<file path="config.mk">
export PLATFORM = asap7
export DESIGN_NAME = romulator_load_ctrl
export DESIGN_NICKNAME = d
export VERILOG_FILES = /design/src/rtl/romulator_load_ctrl.sv
export SDC_FILE = /design/constraint.sdc
export NUM_CORES = 1
export LEC_CHECK = 0
export ABC_AREA = 1
export BUFFER_PORTS_ARGS = -buffer_cell BUFx2_ASAP7_75t_R
export CAP_MARGIN = 15
export CORE_AREA = 1 1 13.3 12.2
export CORNER = WC
export CTS_CLUSTER_SIZE = 12
export DETAILED_ROUTE_END_ITERATION = 10
export DIE_AREA = 0 0 14.3 13.2
export HOLD_SLACK_MARGIN = 15.0
export SYNTH_ARGS = -nofsm -noshare
export SYNTH_HDL_FRONTEND = slang
export SYNTH_SLANG_ARGS = --single-unit
export TNS_END_PERCENT = 20
</file>
<file path="constraint.sdc">
# times in ps, capacitances in fF
create_clock -name clk -period 770 [get_ports clk]
set_clock_uncertainty 5 [all_clocks]
set_input_delay 77 -clock clk [delete_from_list [all_inputs] [get_ports clk]]
set_output_delay 77 -clock clk [all_outputs]
set_load 2 [all_outputs]
</file>
<file path="src/rtl/romulator_load_ctrl.sv">
// romulator_load_ctrl
// Boot/reload sequencer for the ROMulator. It holds the target CPU in reset,
// latches the flash image index and runs the SPI flash loader, with a timeout
// on the load. It then hands the shared 64K RAM port to the CPU. A reload
// request reclaims the port and repeats the whole sequence.
//
// Handshake/ownership contract: the RAM port has exactly one owner at a time,
// selected by the registered bus_owner (0 none, 1 loader, 2 CPU). Only the
// owner's strobes and address/data reach the ram_* outputs. With no owner,
// every ram_* output is driven to zero.

module romulator_load_ctrl #(
    parameter int          RESET_HOLD     = 16,
    parameter int          SETTLE_CYCLES  = 4,
    parameter logic [23:0] TIMEOUT_CYCLES = 24'd2000000
) (
    input  logic        clk,
    input  logic        rst,
    input  logic [3:0]  cfg_sel,
    input  logic        reload_req,
    output logic        loader_en,
    output logic [3:0]  loader_cfg,
    input  logic        loader_done,
    input  logic [15:0] ld_addr,
    input  logic [7:0]  ld_din,
    input  logic        ld_cs,
    input  logic        ld_we,
    input  logic [15:0] cpu_addr,
    input  logic [7:0]  cpu_din,
    input  logic        cpu_cs,
    input  logic        cpu_we,
    output logic [15:0] ram_address,
    output logic [7:0]  ram_datain,
    output logic        ram_cs,
    output logic        ram_we,
    output logic        cpu_reset_n,
    output logic [1:0]  bus_owner,
    output logic        load_error,
    output logic        busy
);

    typedef enum logic [2:0] {
        ST_HOLD   = 3'd0,
        ST_LATCH  = 3'd1,
        ST_LOAD   = 3'd2,
        ST_SETTLE = 3'd3,
        ST_RUN    = 3'd4,
        ST_FAULT  = 3'd5
    } state_t;

    localparam logic [1:0]  OWNER_NONE   = 2'd0;
    localparam logic [1:0]  OWNER_LOADER = 2'd1;
    localparam logic [1:0]  OWNER_CPU    = 2'd2;

    localparam logic [15:0] HOLD_LAST    = 16'(RESET_HOLD - 1);
    localparam logic [15:0] SETTLE_LAST  = 16'(SETTLE_CYCLES - 1);
    localparam logic [23:0] TIMEOUT_LAST = TIMEOUT_CYCLES - 24'd1;
    localparam logic [23:0] TCNT_MAX     = 24'hFF_FFFF;

    state_t      state;
    state_t      state_nxt;
    logic [15:0] phase_cnt;     // hold/settle duration, cleared on each state entry
    logic [23:0] timeout_cnt;   // LOAD cycles elapsed, saturating
    logic [3:0]  cfg_s1;
    logic [3:0]  cfg_s2;
    logic        reload_prev;
    logic        reload_rise;

    // A reload is one rising edge of the raw request against its registered copy.
    assign reload_rise = reload_req & ~reload_prev;

    // Next-state selection; reload edges only matter in RUN and FAULT, so edges
    // seen in any other state are simply dropped.
    always_comb begin
        state_nxt = state;
        case (state)
            ST_HOLD:   if (phase_cnt == HOLD_LAST) state_nxt = ST_LATCH;
            ST_LATCH:  state_nxt = ST_LOAD;
            ST_LOAD: begin
                // completion takes priority over a timeout in the same cycle
                if (loader_done)                       state_nxt = ST_SETTLE;
                else if (timeout_cnt == TIMEOUT_LAST)  state_nxt = ST_FAULT;
            end
            ST_SETTLE: if (phase_cnt == SETTLE_LAST) state_nxt = ST_RUN;
            ST_RUN:    if (reload_rise) state_nxt = ST_HOLD;
            ST_FAULT:  if (reload_rise) state_nxt = ST_HOLD;
            default:   state_nxt = ST_HOLD;
        endcase
    end

    // Sequencer state, counters, synchronizers and Moore outputs decoded from
    // the state being entered, so outputs change on the entering edge.
    always_ff @(posedge clk) begin
        if (rst) begin
            state       <= ST_HOLD;
            phase_cnt   <= 16'd0;
            timeout_cnt <= 24'd0;
            cfg_s1      <= 4'd0;
            cfg_s2      <= 4'd0;
            reload_prev <= 1'b0;
            loader_cfg  <= 4'd0;
            loader_en   <= 1'b0;
            cpu_reset_n <= 1'b0;
            bus_owner   <= OWNER_NONE;
            load_error  <= 1'b0;
            busy        <= 1'b1;
        end else begin
            cfg_s1      <= cfg_sel;
            cfg_s2      <= cfg_s1;
            reload_prev <= reload_req;
            state       <= state_nxt;

            if (state_nxt != state) phase_cnt <= 16'd0;
            else                    phase_cnt <= phase_cnt + 16'd1;

            if (state_nxt == ST_LOAD && state != ST_LOAD)
                timeout_cnt <= 24'd0;
            else if (state == ST_LOAD && timeout_cnt != TCNT_MAX)
                timeout_cnt <= timeout_cnt + 24'd1;

            if (state == ST_LATCH) loader_cfg <= cfg_s2;

            loader_en   <= (state_nxt == ST_LOAD);
            cpu_reset_n <= (state_nxt == ST_RUN);
            load_error  <= (state_nxt == ST_FAULT);
            busy        <= (state_nxt != ST_RUN);
            case (state_nxt)
                ST_LOAD: bus_owner <= OWNER_LOADER;
                ST_RUN:  bus_owner <= OWNER_CPU;
                default: bus_owner <= OWNER_NONE;
            endcase
        end
    end

    // RAM port mux driven purely by the registered owner.
    always_comb begin
        ram_address = 16'd0;
        ram_datain  = 8'd0;
        ram_cs      = 1'b0;
        ram_we      = 1'b0;
        case (bus_owner)
            OWNER_LOADER: begin
                ram_address = ld_addr;
                ram_datain  = ld_din;
                ram_cs      = ld_cs;
                ram_we      = ld_we;
            end
            OWNER_CPU: begin
                ram_address = cpu_addr;
                ram_datain  = cpu_din;
                ram_cs      = cpu_cs;
                ram_we      = cpu_we;
            end
            default: begin
                ram_address = 16'd0;
                ram_datain  = 8'd0;
                ram_cs      = 1'b0;
                ram_we      = 1'b0;
            end
        endcase
    end

endmodule

</file>
==> results of run 1 <==
## area by class of cell
| cell class | count | area, sq um | share of cell area, % |
|---|---|---|---|
| multi-input combinational | 287 | 30.7 | 47.8 |
| sequential | 62 | 18.1 | 28.1 |
| timing repair buffer | 102 | 7.44 | 11.6 |
| inverter | 64 | 2.86 | 4.45 |
| clock buffer | 15 | 2.71 | 4.22 |
| tap | 82 | 2.39 | 3.72 |
| clock inverter | 1 | 0.0729 | 0.113 |
## where the power goes
| part | internal (uW) | switching (uW) |
|---|---|---|
| clock | 56.8 | 28.0 |
| sequential | 75.6 | 0.595 |
| combinational | 5.19 | 4.36 |
## how the worst min path moves through the flow
stage	from	end	slack, ps	cells past startpoint
after floorplan	cfg_s1[0]	cfg_s2[0]	67	1
after global placement	cfg_s1[3]	cfg_s2[3]	67	1
after detailed placement	cfg_s1[0]	cfg_s2[0]	67	1
after CTS	cfg_sel[3]	cfg_s1[3]	24	4
after global routing	cfg_sel[0]	cfg_s1[0]	21	4
final	cfg_sel[0]	cfg_s1[0]	28	4
## worst min-delay path, delay by kind of cell
| kind | cells | cell delay [ps] |
|---|---|---|
| buf+inv | 3 | 60 |
| simple gates | 1 | 12 |
## flip-flops by register name, indices dropped and copies added, names as in the netlist
register     count
loader_cfg       4
phase_cnt       16
loader_en        1
load_error       1
reload_prev      1
timeout_cnt     24
cpu_reset_n      1
state            3
busy             1
cfg_s2           4
bus_owner        2
cfg_s1           4
## per-layer routing
| metal | wire (microns) | global-route usage, % | vias to the layer above |
|---|---|---|---|
| M6 | 0 | 0 | 0 |
| M7 | 0 | 0 | - |
| M5 | 21 | 1.93 | 0 |
| M4 | 94 | 3.11 | 24 |
| M3 | 444 | 12.3 | 142 |
| M1 | - | - | 1564 |
| M2 | 423 | 15.1 | 1918 |
## cells by family (layout without fill, tap and decap cells)
group | Yosys count | after routing
XOR/XNOR | 17 | 17
buffers and inverters | 76 | 182
AO/OA/AOI/OAI | 92 | 92
AND/OR/NAND/NOR | 178 | 178
flip-flops | 62 | 62
## layout by cell type (no fill, tap or decap), drive strengths merged
master    n
BUF     117
NOR2     71
INV      65
DFFHQN   62
NAND2    59
AOI21    32
AO22     26
OAI21    18
AND3     14
AO21     11
XOR2     11
AND2     10
NAND3     6
NOR3      6
XNOR2     6
OA21      5
OR2       3
OR3       3
AND4      3
OR4       2
OR5       1
## through the flow
step	instances	utilization (%)	total power, uW	cell area [sq um]	setup WS (ps)
floorplan	425	-	84.8	52.8	287
global placement	592	45.0	89.1	61.1	222
detailed placement	592	45.0	89.1	61.1	212
CTS	613	47.3	173	64.2	207
global route	613	47.3	176	64.2	176
finish	613	47.3	171	64.2	207
## repair_timing
action / 4_1_cts / 5_1_grt
hold endpoints to repair: 5 / 0
setup buffers: 0 / 0
hold buffers: 5 / 0
==> parameters.txt, run 1 <==
Parameter                              Value

Outcome
  Outcome    finished clean

Clock network
  Clock tree from TritonCTS    built
  Number of clock sinks    62
  Deepest clock path buffer count    2
  CTS Root Cell    BUFx4
  Clk pin slew, worst setup/hold paths    about 33 ps
  Total CTS buffers    9
  Number of gates given a new drive strength after cts    0
  Source-to-sink clock delay at the later pin of the worst-skew pair    92 ps
  CTS H-Tree Depth    3

Timing
  Final Slew Violations    0
  Maximum clock rate    ~1800 MHz
  Final Hold Violating Endpoints    0
  Setup_tns    0 ps
  Slew headroom    36.5%
  Actual slew at the worst max-slew pin    between 200 and 250 ps
  Hold Slack    27.9 ps
  Setup repair after global routing missed its margin    false
  Portion of the clock cycle consumed by the worst path in the final layout    about 73%
  Final count of negative-setup-slack endpoints    0
  Post-layout min period    about 560 ps

Synthesis
  Netlist Area Pre-Place    approximately 53 sq um
  Complex-gate fraction of the synthesized area    between 20% and 30%
  Yosys top cell area share    between 30% and 40%
  Most frequent cell after synthesis    NOR2x1
  Post-synth ARST share    0%
  FF+latch count, synth    between 60 and 70
  Largest family of logic cells by synthesized area    simple AND/OR/NAND/NOR gates
  Net count after synthesis    approximately 490
  Proportion of synthesized chip area in sequential cells    about 34%
  Cell accounting for the most synthesized area    DFFHQNx1
  Largest cells by area after synthesis    DFFHQNx1 34%, NOR2x1 11%, NAND2x1 8.5%
  Arithmetic-cell share of the synthesized area counting full adders, half adders and majority gates    0%
  Distinct cell type count after synthesis    28
  Number of standard cells after synthesis    approximately 430
  List of most frequent post-synthesis cells    68 x NOR2x1, 63 x INVx1, 62 x DFFHQNx1, 51 x NAND2x1, 32 x AOI21x1
  Synthesized-area fraction occupied by and/or/nand/nor cells    between 30% and 40%
  Most frequently used flop master after synthesis    DFFHQNx1
  Average size of a mapped cell    0.124 sq um
  Yosys warning total    1
  Xor-xnor portion of the synthesized cell area    5.17%

Detailed routing
  Number of DRC violations after detailed-routing iteration 0    approximately 110
  Count of TritonRoute iterations in the first routing pass    2
  Final routed wirelength across all metal layers    roughly 980 microns
  Number of DRC violations after detailed routing    0
  Routed via count divided by cell count    5.95
  Antenna Violating Nets Remaining    0
  Vias    roughly 3,600
  Routed WL per cell    ~1.6 microns

Layout
  Proportion of layout cells with a drive suffix above 1    between 30% and 40%
  Fin nets    between 500 and 600
  Fill cells    roughly 700
  ANT cells    0
  Area added between synthesis and finish    21.8%

Worst setup path
  Largest fanout on the critical path    15
  Depth of the most critical reg-to-reg path    11
  End of the critical path    timeout_cnt[20]
  Startpoint kind of the worst setup timing path    flip-flop
  Cell with the largest stage delay on the worst path    DFFHQNx1
  Reg-to-reg critical path endpoint    timeout_cnt[20]
  Delay-heaviest family, CP    simple AND/OR/NAND/NOR gates
  Worst path most repeated cell    NAND2x2
  Chain of cells forming the critical path    NOR2x2 > NAND2x2 > NOR2x2 > AND2x4 > NAND2x2 > NOR2x2 > NAND2x2 > NAND2x2 > INVx5 > OAI21x1 > AOI21x1
  Sum of buffers and inverters on the critical path    1
  FF-to-FF Start    timeout_cnt[0]
  Stage delay of the slowest cell on the critical path    113 ps
  Arrival time at the worst endpoint    approximately 620 ps
  Launching element of the worst setup path    timeout_cnt[0]
  Cell depth of the worst setup path    11
  Startpoint-to-endpoint class of the critical path    flip-flop to flip-flop
  Setup slack of the most critical reg-to-reg path    207 ps
  CP endpoint kind    flip-flop
  Critical path data required time    831 ps

Placed design
  Placed wire-length estimate after detailed placement    roughly 800 microns
  Number of input and output port buffers inserted    95
  Routability congestion estimate    roughly 0.57

Run
  Number of max-cap violations    0

Die
  Die X    14.3 microns
  Starting utilization of the core area    approximately two fifths
  Cell row count    41
  Top-Level Pins    between 90 and 100
  Die Y    around 13 microns
  Full die area    189 sq um
  Core Box Area    ~140 sq um

Power
  Pwr dens    around 2700 nW/um^2
  Leakage power    between 0.8 and 0.9 uW
  Max rail drop VDD    ~0.0016 V

Min path
  Kind of path behind the tightest hold check    input pin to flip-flop

GRT
  Pin count of the biggest net entering global routing    27
  GRT Total Usage    ~6.6%
  Total global routing overflow    0
  Vias in the first global route    around 3,500
  First-pass GRT wire length    roughly 1600 microns
Power figures use the tool's default switching activity.
==> run 2: changes to the inputs <==
clock period = 530 ps   (was 770 ps; I/O delays follow)
==> parameters.txt, run 2 (synthesized netlist as in run 1, its figures left out) <==
Parameter                              Value

Outcome
  Outcome    finished clean

Layout
  Leading cell type in the layout, fill and taps excluded    BUFx2
  Fin nets    611 (+4.3%)
  Register ranked first by flip-flop count    timeout_cnt
  Area added between synthesis and finish    23.6%
  Highest-count cells in the layout ignoring fill and taps    128 x BUFx2, 68 x NOR2x1, 63 x INVx1
  ANT cells    0 (unchanged)
  Number of flip-flops under the largest register name    24 (unchanged)
  Largest registers    timeout_cnt (24), phase_cnt (16)
  Proportion of layout cells with a drive suffix above 1    34.2% (+3.1 points)

Detailed routing
  Routed WL per cell    1.58 microns (-1.3%)
  Number of DRC violations after detailed-routing iteration 0    87 (-22%)
  Count of TritonRoute iterations in the first routing pass    3 (+1)
  Final routed wirelength across all metal layers    1010 microns (+2.7%)
  Vias    3,736 (+2.4%)
  Routed via count divided by cell count    5.86 (-1.6%)
  Number of DRC violations after detailed routing    0 (unchanged)
  Antenna Violating Nets Remaining    0 (unchanged)

Power
  Pwr dens    3290 nW/um^2 (+23%)
  Max rail drop VDD    0.00137 V (-12%)
  Leakage power    0.837 uW (+1.9%)

Die
  Die Y    13.2 microns (unchanged)
  Full die area    189 sq um (unchanged)
  Cell row count    41 (unchanged)
  Starting utilization of the core area    38.9% (unchanged)
  Die X    14.3 microns (unchanged)
  Core Box Area    136 sq um (unchanged)
  Top-Level Pins    96 (unchanged)

Clock network
  Source-to-sink clock delay at the later pin of the worst-skew pair    91 ps (-2 ps)
  Clk pin slew, worst setup/hold paths    31 ps (-2 ps)
  Number of clock sinks    62 (unchanged)
  CTS H-Tree Depth    3 (unchanged)
  Deepest clock path buffer count    2 (unchanged)
  CTS Root Cell    BUFx4
  Clock tree from TritonCTS    built
  Number of gates given a new drive strength after cts    0 (unchanged)
  Total CTS buffers    9 (unchanged)

Timing
  Maximum clock rate    2010 MHz (+13%)
  Setup slack after layout    32.4 ps (-174 ps)
  Setup repair after global routing missed its margin    false
  Actual slew at the worst max-slew pin    207 ps (+3.75 ps)
  Final Hold Violating Endpoints    0 (unchanged)
  Final Slew Violations    0 (unchanged)
  Slew headroom    35.3% (-1.2 points)
  Portion of the clock cycle consumed by the worst path in the final layout    93.9% (+21 points)
  Post-layout min period    498 ps (-65.8 ps)
  Setup_tns    0 ps (unchanged)
  Final count of negative-setup-slack endpoints    0 (unchanged)

GRT
  First-pass GRT wire length    1670 microns (+2.1%)
  Pin count of the biggest net entering global routing    27 (unchanged)
  GRT Total Usage    6.75% (+0.13 points)
  Vias in the first global route    3,566 (+2.0%)
  Total global routing overflow    0 (unchanged)

Worst setup path
  Startpoint kind of the worst setup timing path    flip-flop
  Startpoint-to-endpoint class of the critical path    flip-flop to flip-flop
  Largest fanout on the critical path    6 (-9)
  Critical path data required time    593 ps (-238 ps)
  Arrival time at the worst endpoint    561 ps (-64 ps)
  CP endpoint kind    flip-flop

Min path
  Kind of path behind the tightest hold check    input pin to flip-flop

Placed design
  Placed wire-length estimate after detailed placement    809 microns (+3.5%)
  Minimum setup slack after placement    35.6 ps (-176 ps)
  Routability congestion estimate    0.580 (+0.94%)
  Number of input and output port buffers inserted    95 (unchanged)

Run
  Number of max-cap violations    0 (unchanged)
[run 2: changes by cell type in the layout (fill, tap and decap cells not counted)]
cell / change
BUFx2: +25
BUFx10: +1
BUFx4f: +2
BUFx24: -3
[run 2: worst paths after layout]
check | startpoint | endpoint | slack (ps) | cells past startpoint
worst max-delay path | timeout_cnt[1] | timeout_cnt[7] | 32 | 11
worst min-delay path | rst | cfg_s1[0] | 20 | 3
worst max register to register | timeout_cnt[1] | timeout_cnt[7] | 32 | 11
worst min register to register | cfg_s1[2] | cfg_s2[2] | 67 | 1
[run 2: area by class of cell]
type | count | area, sq um
clock buffer | 15 | 1.84
clock inverter | 1 | 0.0729
fill | 706 | 70.5
inverter | 64 | 2.86
multi-input combinational | 287 | 30.7
sequential | 62 | 18.1
tap | 82 | 2.39
timing repair buffer | 127 | 9.26
[run 2: what timing repair did]
action / 4_1_cts / 5_1_grt
endpoints found under the setup margin: 0 / 0
setup buffers: 0 / 0
endpoints found under the hold margin: 5 / 0
hold buffers: 14 / 0
[run 2: where the power goes]
group,switching [uW],total (uW),internal (uW)
registers,0.889,111,110
clock network,38.4,88.1,49.6
logic,6.60,15.5,8.23
[run 2: worst max-delay path: stages, from the launching register on]
cell and delay [ps]:
DFFHQNx1 107, NOR2x2 37, NAND2x2 36, NOR2x2 29, AND2x4 37, NAND2x2 25, NOR2x2 25, NAND2x2 25
BUFx2 49, INVx1 30, OR3x1 49, AOI21x1 19
[run 2: layer usage]
metal | GRT usage (%) | wire length, microns
M5 | 2.52 | 29
M4 | 2.11 | 95
M2 | 16.2 | 432
M6 | 0 | 0
M3 | 12.3 | 452
M7 | 0 | 0
[run 2: per-stage QoR]
step | utilization [%] | std cells | hold slack (ps) | instance area, sq um | total power [uW]
after floorplan | - | 425 | 51.4 | 52.8 | 123
after global placement | 45.9 | 608 | 67.2 | 62.3 | 129
after detailed placement | 45.9 | 608 | 67.6 | 62.3 | 129
after CTS | 48.0 | 638 | 16.3 | 65.2 | 216
after global routing | 48.0 | 638 | 15.7 | 65.2 | 221
final | 48.0 | 638 | 19.8 | 65.2 | 215
==> run 3: changes to the inputs <==
CTS_BUF_LIST = BUFx4_ASAP7_75t_R   (was default)
==> parameters.txt, run 3 (synthesized netlist as in run 1, its figures left out) <==
Parameter                              Value

Power
  Sw Pwr    45.9 uW (about the same)
  Comb power frac    8.0% (+0.8 points)
  Sequential fraction of design power    57.3% (+5.6 points)
  Internal    147 uW (-12%)
  Max rail drop VDD    0.00121 V (-12%)
  Pwr dens    3000 nW/um^2 (-8.9%)
  Leakage power    0.825 uW (-1.5%)
  Power share of the clock group    34.8% (-6.2 points)
  Share of total power consumed by net switching    23.7% (+2.3 points)

Min path
  Kind of path behind the tightest hold check    input pin to flip-flop

Timing
  Post-layout min period    498 ps (+0.277 ps)
  Final count of negative-setup-slack endpoints    0 (unchanged)
  Portion of the clock cycle consumed by the worst path in the final layout    93.9% (about the same)
  Maximum clock rate    2010 MHz (about the same)
  Final Hold Violating Endpoints    0 (unchanged)
  Setup_tns    0 ps (unchanged)
  Slew headroom    34.3% (-0.97 points)
  Setup repair after global routing missed its margin    false
  Actual slew at the worst max-slew pin    210 ps (+3.12 ps)
  Hold Slack    19.6 ps (-0.168 ps)
  Final Slew Violations    0 (unchanged)

Clock network
  Clk pin slew, worst setup/hold paths    32 ps (about the same)
  Total CTS buffers    9 (unchanged)
  Number of gates given a new drive strength after cts    0 (unchanged)
  Number of clock sinks    62 (unchanged)
  CTS H-Tree Depth    3 (unchanged)
  Deepest clock path buffer count    2 (unchanged)
  CTS Root Cell    BUFx4
  Total setup buffers inserted after CTS    0 (unchanged)
  Clock tree from TritonCTS    built
  Source-to-sink clock delay at the later pin of the worst-skew pair    91 ps (about the same)

Layout
  Number of flip-flops under the largest register name    24 (unchanged)
  Register ranked first by flip-flop count    timeout_cnt
  Leading cell type in the layout, fill and taps excluded    BUFx2
  Highest-count cells in the layout ignoring fill and taps    127 x BUFx2, 68 x NOR2x1, 63 x INVx1
  Proportion of layout cells with a drive suffix above 1    34.2% (unchanged)
  ANT cells    0 (unchanged)
  Largest registers    timeout_cnt (24), phase_cnt (16)
  Fin nets    611 (unchanged)
  Area added between synthesis and finish    22.6%

Die
  Top-Level Pins    96 (unchanged)
  Die X    14.3 microns (unchanged)
  Cell row count    41 (unchanged)
  Core Box Area    136 sq um (unchanged)
  Full die area    189 sq um (unchanged)
  Starting utilization of the core area    38.9% (unchanged)
  Die Y    13.2 microns (unchanged)

Worst setup path
  Startpoint kind of the worst setup timing path    flip-flop
  Largest fanout on the critical path    6 (unchanged)
  Critical path data required time    593 ps (about the same)
  Startpoint-to-endpoint class of the critical path    flip-flop to flip-flop
  Arrival time at the worst endpoint    561 ps (about the same)
  CP endpoint kind    flip-flop

Detailed routing
  Number of DRC violations after detailed-routing iteration 0    84 (-3.4%)
  Final routed wirelength across all metal layers    1010 microns (about the same)
  Routed via count divided by cell count    5.88 (+0.35%)
  Vias    3,749 (+0.35%)
  Number of DRC violations after detailed routing    0 (unchanged)
  Count of TritonRoute iterations in the first routing pass    2 (-1)
  Antenna Violating Nets Remaining    0 (unchanged)
  Routed WL per cell    1.58 microns (about the same)

Outcome
  Outcome    finished clean

GRT
  Vias in the first global route    3,566 (unchanged)
  First-pass GRT wire length    1670 microns (about the same)
  Total global routing overflow    0 (unchanged)
  Pin count of the biggest net entering global routing    27 (unchanged)
  GRT Total Usage    6.74% (-0.0073 points)

Placed design
  Routability congestion estimate    0.580 (unchanged)
  Number of input and output port buffers inserted    95 (unchanged)
  Placed wire-length estimate after detailed placement    809 microns (unchanged)

Run
  Number of max-cap violations    0 (unchanged)
run 3: path summary, 6_finish.rpt:
kind	start	endpoint	slack [ps]	cells past startpoint
min	rst	cfg_s1[0]	20	3
max	timeout_cnt[1]	timeout_cnt[7]	32	11
min reg2reg	cfg_s1[1]	cfg_s2[1]	68	1
max reg2reg	timeout_cnt[1]	timeout_cnt[7]	32	11
run 3: worst max-delay path: stages (launching register included):
cell and delay [ps]:
DFFHQNx1 107, NOR2x2 37, NAND2x2 36, NOR2x2 29, AND2x4 37, NAND2x2 25, NOR2x2 25, NAND2x2 26
BUFx2 49, INVx1 30, OR3x1 49, AOI21x1 18
run 3: area by class of cell:
class / instances / area, sq um
repair buffers: 127 / 9.26
inverters: 64 / 2.86
flip-flops and latches: 62 / 18.1
clock inverters: 6 / 0.365
fillers: 712 / 71.0
multi-input cells: 287 / 30.7
clock buffers: 10 / 1.02
well taps: 82 / 2.39
run 3: power groups by stage:
stage	Clock (uW)	Sequential (uW)	Combinational (uW)
floorplan	0	115	7.87
global placement	0	115	14.0
detailed placement	0	115	14.1
CTS	69.1	111	15.6
global route	73.1	111	16.3
finish	67.4	111	15.5
run 3: per-stage QoR:
stage	util (%)	instance area [sq um]	power (uW)	setup slack, ps	instances
global placement	45.9	62.3	129	43.7	608
global route	47.7	64.7	200	10.5	638
CTS	47.7	64.7	196	31.3	638
floorplan	-	52.8	123	47.0	425
detailed placement	45.9	62.3	129	35.6	608
finish	47.7	64.7	194	32.1	638
run 3: timing repair:
item,CTS,global route
hold buffers,14,0
endpoints found under the setup margin,0,0
endpoints found under the hold margin,5,0
run 3: per-layer routing:
layer,part of all wire (%),vias up,wire [microns],global-route usage [%]
M2,43,1920,433,16.2
M4,9.6,31,97,2.11
M6,0,0,0,0
M7,0,-,0,0
M5,2.9,0,29,2.52
M1,-,1614,-,-
M3,44,184,448,12.3
